`src/rtl/mem_pkg.sv`:
```
// Shared types for the memory-port arbiter: request record, arbiter states
// and the number of requesters sharing the port.
package mem_pkg;

    localparam int NUM_REQ        = 2;
    localparam int MEM_ADDR_WIDTH = 32;
    localparam int MEM_DATA_WIDTH = 32;

    typedef enum logic [1:0] {
        IDLE    = 2'd0,
        ISSUE   = 2'd1,
        WAIT_RD = 2'd2
    } arb_state_t;

    typedef struct packed {
        logic                      write;
        logic [MEM_ADDR_WIDTH-1:0] addr;
        logic [MEM_DATA_WIDTH-1:0] wdata;
    } mem_req_t;

endpackage

```
`src/rtl/rr_pick2.sv`:
```
// Two-way round-robin pick: a lone requester wins, and on a tie the
// requester that did not win last time gets the grant (one-hot).
module rr_pick2
    import mem_pkg::*;
(
    input  logic [NUM_REQ-1:0] req_valid,
    input  logic               last_grant,
    output logic [NUM_REQ-1:0] grant
);

    always_comb begin
        grant = '0;
        case (req_valid)
            2'b01:   grant = 2'b01;
            2'b10:   grant = 2'b10;
            2'b11:   grant = last_grant ? 2'b01 : 2'b10;
            default: grant = '0;
        endcase
    end

endmodule

```
`src/rtl/mem_port_arbiter.sv`:
```
// Shares one main-memory port between the core (requester 0) and the
// loader/debug agent (requester 1); one transaction in flight at a time.
module mem_port_arbiter
    import mem_pkg::*;
#(
    parameter int ADDR_WIDTH = 32,
    parameter int DATA_WIDTH = 32
) (
    input  logic                    clk,
    input  logic                    reset,
    input  logic [1:0]              req_valid,
    input  logic [1:0]              req_write,
    input  logic [2*ADDR_WIDTH-1:0] req_addr,
    input  logic [2*DATA_WIDTH-1:0] req_wdata,
    output logic [1:0]              req_ready,
    output logic [1:0]              resp_valid,
    output logic [DATA_WIDTH-1:0]   resp_rdata,
    output logic                    m_req_valid,
    output logic                    m_req_write,
    output logic [ADDR_WIDTH-1:0]   m_req_addr,
    output logic [DATA_WIDTH-1:0]   m_req_wdata,
    input  logic                    m_req_ready,
    input  logic                    m_resp_valid,
    input  logic [DATA_WIDTH-1:0]   m_resp_rdata
);

    arb_state_t          state;
    logic                owner;
    logic                last_grant;
    logic [NUM_REQ-1:0]  grant;
    logic                win;
    logic                sel_write;
    logic [ADDR_WIDTH-1:0] sel_addr;
    logic [DATA_WIDTH-1:0] sel_wdata;

    rr_pick2 u_pick (
        .req_valid  (req_valid),
        .last_grant (last_grant),
        .grant      (grant)
    );

    assign win       = grant[1];
    assign sel_write = req_write[win];
    assign sel_addr  = win ? req_addr[2*ADDR_WIDTH-1:ADDR_WIDTH] : req_addr[ADDR_WIDTH-1:0];
    assign sel_wdata = win ? req_wdata[2*DATA_WIDTH-1:DATA_WIDTH] : req_wdata[DATA_WIDTH-1:0];

    // Ready is gated by reset so nothing looks accepted while the block is held.
    assign req_ready = (reset && state == IDLE) ? grant : '0;

    always_ff @(posedge clk or negedge reset) begin
        if (!reset) begin
            state       <= IDLE;
            owner       <= 1'b0;
            last_grant  <= 1'b0;
            m_req_valid <= 1'b0;
            m_req_write <= 1'b0;
            m_req_addr  <= '0;
            m_req_wdata <= '0;
            resp_valid  <= '0;
            resp_rdata  <= '0;
        end else begin
            resp_valid <= '0;
            case (state)
                IDLE: begin
                    if (|grant) begin
                        m_req_valid <= 1'b1;
                        m_req_write <= sel_write;
                        m_req_addr  <= sel_addr;
                        m_req_wdata <= sel_wdata;
                        owner       <= win;
                        last_grant  <= win;
                        state       <= ISSUE;
                    end
                end
                ISSUE: begin
                    if (m_req_ready) begin
                        m_req_valid <= 1'b0;
                        if (m_req_write) begin
                            resp_valid[owner] <= 1'b1;
                            state             <= IDLE;
                        end else begin
                            state <= WAIT_RD;
                        end
                    end
                end
                WAIT_RD: begin
                    if (m_resp_valid) begin
                        resp_rdata        <= m_resp_rdata;
                        resp_valid[owner] <= 1'b1;
                        state             <= IDLE;
                    end
                end
                default: state <= IDLE;
            endcase
        end
    end

endmodule

```
`config.mk`:
```
export PLATFORM = ihp-sg13g2
export DESIGN_NAME = mem_port_arbiter
export DESIGN_NICKNAME = d
export VERILOG_FILES = /design/src/rtl/mem_pkg.sv /design/src/rtl/rr_pick2.sv /design/src/rtl/mem_port_arbiter.sv
export SDC_FILE = /design/constraint.sdc
export NUM_CORES = 1
export LEC_CHECK = 0
export BUFFER_PORTS_ARGS = -buffer_cell sg13g2_buf_2
export CAP_MARGIN = 5
export CELL_PAD_IN_SITES_DETAIL_PLACEMENT = 0
export CELL_PAD_IN_SITES_GLOBAL_PLACEMENT = 1
export CORE_MARGIN = 20
export CORE_UTILIZATION = 38
export DETAILED_ROUTE_END_ITERATION = 16
export GPL_ROUTABILITY_DRIVEN = 0
export PLACE_DENSITY = 0.93
export SYNTH_ARGS = -nofsm -noshare
export SYNTH_HDL_FRONTEND = slang
export SYNTH_SLANG_ARGS = --single-unit
```
`constraint.sdc`:
```
create_clock -name clk -period 1.14 [get_ports clk]
set_input_delay 0.057 -clock clk [delete_from_list [all_inputs] [get_ports clk]]
set_output_delay 0.057 -clock clk [all_outputs]
set_load 0.1 [all_outputs]
```
==> run_results.csv, run 1 <==
group,metric,value,unit
logic_synthesis,synth_cell_types,24,
global_route,grt_pass1_wl,47.1,mm
worst_setup_path,max_stage_delay,0.19,ns
drt,finalWirelength,32.2,mm
die,die_w,202,um
timing,whs,0.0763,ns
timing,post-route-min-period,1.09,ns
clock_tree,cts_tree,"built",
pwr,power,22.1,mW
hold_path,holdPathStages,4,
place,placed_area,12600,sq um
worst_setup_path,cpMostUsedCell,"buf_2",
global_route,groute.usage.overall,0.102,
place,dp.cells,881,
drt,wl_per_cell,31.6,um
global_route,use_metal4,0.00697,
status,violations,"fanout limit",
global_route,metal3_usage,0.154,
clock_tree,cts_made_buffers,17,
timing,fin_skew,0.0136,ns
logic_synthesis,yosys_warnings,1,
pwr,ir_drop,22000,uV
worst_setup_path,slowest_stage,"dfrbpq_2",
drt,routed-via-count,6084,
flow_run,cap_violations,0,
worst_setup_path,worst_r2r_path_depth,6,
place,place_ws,0.0536,ns
logic_synthesis,ys_seq_area_frac,0.503,
cells_and_area,fillCellCount,1294,
die,boundaryPins,270,
drt,drtPass1Iterations,4,
logic_synthesis,syn_avg_cell_area,18.1,sq um
die,die_h,202,um
worst_setup_path,path_class,"register to register",
timing,post-route-period-util,0.957,
pwr,power_density,1460,nW/um^2
drt,drtIter0Drc,443,
clock_tree,cts_root_buf,"buf_8",
timing,setup_viol,0,
clock_tree,htreeDepth,4,
global_route,grt-busiest-layer,"Metal2",
status,status,"complete, but fails checks",
timing,drv_fanout,1,
timing,slew_headroom,0.900,
logic_synthesis,synth_cells,554,
cells_and_area,finish.net_count,1179,
cells_and_area,layout-drive-gt1-share,0.328,
global_route,grtUsagemetal2,0.258,
cells_and_area,final_cells,1018,
place,dp_hpwl,23.5,mm
clock_tree,cts_buffer_depth,2,
logic_synthesis,syn_nets,722,
place,port_buffers,269,
worst_setup_path,end_kind,"register",
die,start_util,0.390,
worst_setup_path,worstPathArrival,1.24,ns
global_route,overflow,0,
cells_and_area,area_growth,51.0,%
logic_synthesis,ys_ff_latch,103,
timing,setup_slack,0.0493,ns
clock_tree,clk_latency,0.30,ns
clock_tree,clock_sinks,103,
worst_setup_path,cp_data_required_time,1.29,ns
global_route,grt_max_degree,17,
global_route,antenna_found_initial,0,
logic_synthesis,synthesis.area,10000,sq um
drt,detail-route-antenna-nets,0,
pwr,leakagePower,808,nW
timing,final_hold_viol_count,0,
cells_and_area,antennaDiodeCount,0,
worst_setup_path,path_cells,"buf_1 > nor2_2 > o21ai_1 > buf_2 > buf_2 > a22oi_1",
timing,worst_slew_pin_slew,0.251,ns
cells_and_area,fin_area,15200,sq um
global_route,grt_pass1_vias,6249,
die,taps,0,
drt,viasPerCell,5.98,
clock_tree,path_clk_slew,0.03,ns
die,num_rows,42,
timing,maxSlewViolCount,0,
worst_setup_path,startpoint_type,"register",
die,dieArea,41000,sq um
drt,drc,0,
worst_setup_path,worstPathMaxFanout,8,
hold_path,hp-class,"primary input to register",
timing,max_freq,917,MHz
die,core-area,25800,sq um
==> synth_stat cells <==
cell type  count  area, sq um
a21oi_1        2         18.1
a221oi_1      65          943
a22oi_1       65          705
and2_1        67          608
buf_1          9         65.3
buf_16         4          181
buf_2         27          245
buf_4         14          203
buf_8         12          283
dfrbpq_1     103         5050
inv_1         69          376
inv_4          1         10.9
mux2_1        32          581
nand2_1        3         21.8
nand2_2        1         10.9
nand2b_1       2         18.1
nand3_1        1         9.07
nand3b_1       1         12.7
nor2_2         1         10.9
nor2b_1        1         9.07
nor3_1         1         9.07
nor4_1         1         10.9
o21ai_1       71          644
or2_1          1         9.07
==> power by group <==
part           switching [mW]  internal, mW
Clock                    1.12          2.12
Sequential              0.602          7.28
Combinational            8.31          2.68
==> registers in the layout, summed over array words and instances (netlist names) <==
name / count
m_req_write: 1
owner: 1
state: 2
resp_rdata: 32
m_req_valid: 1
m_req_wdata: 32
resp_valid: 2
m_req_addr: 32
==> timing repair <==
item	CTS	global route
cloned	0	0
setup buffers	3	10
hold buffers	99	0
gates resized for setup	5	7
pin swaps	2	1
setup endpoints to repair	2	38
endpoints found under the hold margin	99	0
==> area by class of cell <==
cell class              count  area (sq um)  area share
flip-flops and latches    103          5050       0.333
multi-input cells         315          3650       0.241
clock buffers              17           749      0.0495
clock inverters             9          49.0     0.00323
inverters                  70           386      0.0255
repair buffers            504          5270       0.348
==> routing by layer <==
layer	wire length (um)	up-vias	part of all wire
Metal5	13	-	0.00040
Metal4	1480	5	0.046
Metal3	13900	221	0.43
Metal2	16800	2849	0.52
Metal1	-	3009	-
==> layout by cell type (no fill, tap or decap) <==
| master | count |
|---|---|
| a21oi_1 | 2 |
| a221oi_1 | 65 |
| a22oi_1 | 65 |
| and2_1 | 66 |
| and2_2 | 1 |
| buf_1 | 98 |
| buf_16 | 18 |
| buf_2 | 293 |
| buf_4 | 10 |
| buf_8 | 3 |
| dfrbpq_1 | 100 |
| dfrbpq_2 | 3 |
| dlygate4sd3_1 | 99 |
| inv_1 | 78 |
| inv_4 | 1 |
| mux2_1 | 32 |
| nand2_1 | 3 |
| nand2_2 | 1 |
| nand2b_1 | 2 |
| nand3_1 | 1 |
| nand3b_1 | 1 |
| nor2_2 | 1 |
| nor2b_1 | 1 |
| nor3_2 | 1 |
| nor4_2 | 1 |
| o21ai_1 | 71 |
| or2_2 | 1 |
==> final timing paths <==
path	startpoint	end	slack (ns)
hold / removal	req_addr[60]	m_req_addr[28]$_DFFE_PN0P_	0.08
setup / recovery	state[0]$_DFFE_PN0P_	m_req_addr[20]$_DFFE_PN0P_	0.05
setup reg to reg	state[0]$_DFFE_PN0P_	m_req_addr[20]$_DFFE_PN0P_	0.05
hold reg to reg	m_req_addr[10]$_DFFE_PN0P_	m_req_addr[10]$_DFFE_PN0P_	0.29
min in group asynchronous	reset	resp_rdata[12]$_DFFE_PN0P_	0.12
max in group asynchronous	reset	m_req_wdata[16]$_DFFE_PN0P_	0.65
==> cells by family after synthesis <==
kind of cell	synth area share
AOI/OAI and AO/OA	0.230
buffers and inverters	0.136
DFF	0.503
muxes	0.0579
and+or+nand+nor	0.0727
==> per-stage QoR <==
| stage | TNS (ns) | utilization |
|---|---|---|
| floorplan | -0.156 | - |
| global placement | 0 | 0.489 |
| detailed placement | 0 | 0.490 |
| CTS | 0 | 0.585 |
| global route | -0.00150 | 0.588 |
| finish | 0 | 0.588 |
==> critical path: cells and delay by family, from the launching register on <==
family | cells | cell delay, ns
compound gates | 2 | 0.27
flops | 1 | 0.19
buf+inv | 3 | 0.41
simple gates | 1 | 0.09
(Power assumes the default switching activity.)
==> run 2, diff against run 1 <==
--- a/config.mk
+++ b/config.mk
@@ -9,7 +9,6 @@
 export CAP_MARGIN = 5
 export CELL_PAD_IN_SITES_DETAIL_PLACEMENT = 0
 export CELL_PAD_IN_SITES_GLOBAL_PLACEMENT = 1
-export CORE_MARGIN = 20
 export CORE_UTILIZATION = 38
 export DETAILED_ROUTE_END_ITERATION = 16
 export GPL_ROUTABILITY_DRIVEN = 0
==> constraint.sdc (replaced) <==
create_clock -name clk -period 1.14 [get_ports clk]
set_input_delay 0.057 -clock clk [delete_from_list [all_inputs] [get_ports clk]]
set_output_delay 0.057 -clock clk [all_outputs]
set_load 0.01 [all_outputs]
==> run 2 against run 1 <==
The run still ends with fanout limit unresolved. Sequential cell count stayed put. Maximum frequency down 3.0%. Worst setup slack worse by 0.034 ns. Sequential share of layout area increased by 0.27 points. Design area is 0.80% lower. Via count fell by 0.64%. Clock skew rose by 0.0024 ns. Clock power about the same. Clock-buffer cell count unchanged. First-iteration DRC count decreased by 12%. Critical endpoint is now req_ready[1]. Largest power group is now sequential cells. Highest routed layer unchanged.
==> run_results.csv, run 2 (synthesized netlist as in run 1, its figures left out) <==
group,metric,value,unit
cells_and_area,layout-drive-gt1-share,0.321,
cells_and_area,layout_common_cells,"291 x buf_2, 101 x dlygate4sd3_1, 100 x dfrbpq_1",
die,die_h,197,um
timing,worst_slew_pin_slew,0.250,ns
drt,drtIter0Drc,389,
flow_run,cap_violations,0,
clock_tree,clock_sinks,103,
worst_setup_path,worstPathArrival,1.07,ns
drt,detail-route-antenna-nets,0,
timing,slew_headroom,0.900,
pwr,clockPowerShare,0.195,
die,core-area,25700,sq um
drt,wl_per_cell,31.4,um
place,place_ws,0.0685,ns
clock_tree,cts_buffer_depth,2,
clock_tree,cts_root_buf,"buf_8",
timing,whs,0.0154,ns
worst_setup_path,path_class,"register to primary output",
global_route,antenna_found_initial,0,
pwr,p_sw_frac,0.277,
cells_and_area,fin_area,15000,sq um
timing,final_hold_viol_count,0,
global_route,metal3_usage,0.166,
cells_and_area,finish.net_count,1173,
pwr,p_int,11.9,mW
global_route,groute.usage.overall,0.105,
global_route,use_metal4,0.00739,
timing,post-route-period-util,0.987,
global_route,grt-busiest-layer,"Metal2",
drt,drtPass1Iterations,5,
die,taps,0,
cells_and_area,mostFrequentLayoutCell,"buf_2",
worst_setup_path,end_kind,"primary output",
pwr,p_comb_frac,0.325,
cells_and_area,top_regs,"m_req_addr: 32 flops, m_req_wdata: 32 flops, resp_rdata: 32 flops",
clock_tree,cts_tree,"built",
drt,drc,0,
status,status,"complete, but fails checks",
global_route,grt_max_degree,17,
place,dp.cells,881,
die,boundaryPins,270,
timing,fin_skew,0.0161,ns
timing,drv_fanout,1,
global_route,overflow,0,
pwr,power_density,1100,nW/um^2
status,violations,"fanout limit",
timing,rsz0062_at_grt,"true",
global_route,grt_pass1_vias,6252,
cells_and_area,postLayoutCoreUtil,0.585,
cells_and_area,area_growth,49.8,%
pwr,leakagePower,806,nW
die,start_util,0.391,
timing,post-route-min-period,1.12,ns
cells_and_area,final_cells,1012,
place,port_buffers,269,
global_route,grtUsagemetal2,0.259,
drt,routed-via-count,6045,
cells_and_area,antennaDiodeCount,0,
drt,finalWirelength,31.8,mm
worst_setup_path,cp_data_required_time,1.08,ns
global_route,grt_pass1_wl,46.0,mm
hold_path,hp-class,"primary input to register",
die,die_w,197,um
timing,maxSlewViolCount,0,
worst_setup_path,worstPathMaxFanout,8,
timing,max_freq,889,MHz
clock_tree,path_clk_slew,0.03,ns
place,dp_hpwl,22.5,mm
timing,finalSetupTns,0,ns
die,dieArea,39000,sq um
place,placed_area,12500,sq um
timing,setup_slack,0.0151,ns
pwr,power,16.5,mW
clock_tree,htreeDepth,4,
worst_setup_path,startpoint_type,"register",
pwr,ir_drop,15100,uV
pwr,switching_power,4.57,mW
pwr,pwr-share-seq,0.480,
drt,viasPerCell,5.97,
clock_tree,cts_made_buffers,17,
die,num_rows,42,
timing,setup_viol,0,
clock_tree,clk_latency,0.31,ns
## run 2: cell types whose count changed in the layout (fill, tap and decap cells not counted), sizes merged
cell / delta
dlygate4sd3: +2
buf: -8
## run 2: cell type report
class | count | area, sq um
inverter | 70 | 386
sequential | 103 | 5050
multi-input combinational | 315 | 3640
clock inverter | 9 | 49.0
timing repair buffer | 498 | 5150
fill | 1309 | 10700
clock buffer | 17 | 749
## run 2: critical path, cell delays in order (launching register included)
cell and delay, ns:
dfrbpq_2 0.21, and2_1 0.10, buf_4 0.11, buf_1 0.09, nor4_2 0.13, buf_2 0.13
## run 2: what timing repair did
action                                 4_1_cts  5_1_grt
resized for setup                            5        8
setup endpoints to repair                    2       45
setup buffers                                2        2
pin swaps                                    1        2
hold buffers                                99        2
endpoints found under the hold margin       99        2
## run 2: final timing paths
path | slack [ns] | startpoint | end | depth (start not counted)
min in group asynchronous | 0.40 | reset | m_req_valid$_DFFE_PN0P_ | 2
hold / removal | 0.02 | req_valid[1] | owner$_DFFE_PN0P_ | 3
setup reg to reg | 0.02 | state[0]$_DFFE_PN0P_ | resp_rdata[26]$_DFFE_PN0P_ | 5
setup / recovery | 0.02 | owner$_DFFE_PN0P_ | req_ready[1] | 5
hold reg to reg | 0.27 | owner$_DFFE_PN0P_ | resp_valid[0]$_DFF_PN0_ | 1
max in group asynchronous | 0.31 | reset | resp_rdata[30]$_DFFE_PN0P_ | 3
## run 2: layer usage
metal   vias to the layer above  part of all wire  wire length (um)
Metal2                     2809              0.51             16200
Metal3                      240              0.44             13900
Metal5                        -           0.00091                29
Metal1                     2992                 -                 -
Metal4                        4             0.052              1650
## run 2: power groups by stage
stage	registers [mW]	clock network [mW]	logic, mW
2_1_floorplan	8.12	0	2.86
3_3_place_gp	7.86	0	4.88
3_5_place_dp	7.90	0	4.97
4_1_cts	7.88	3.27	5.26
5_1_grt	8.05	3.41	5.85
6_report	7.92	3.22	5.36
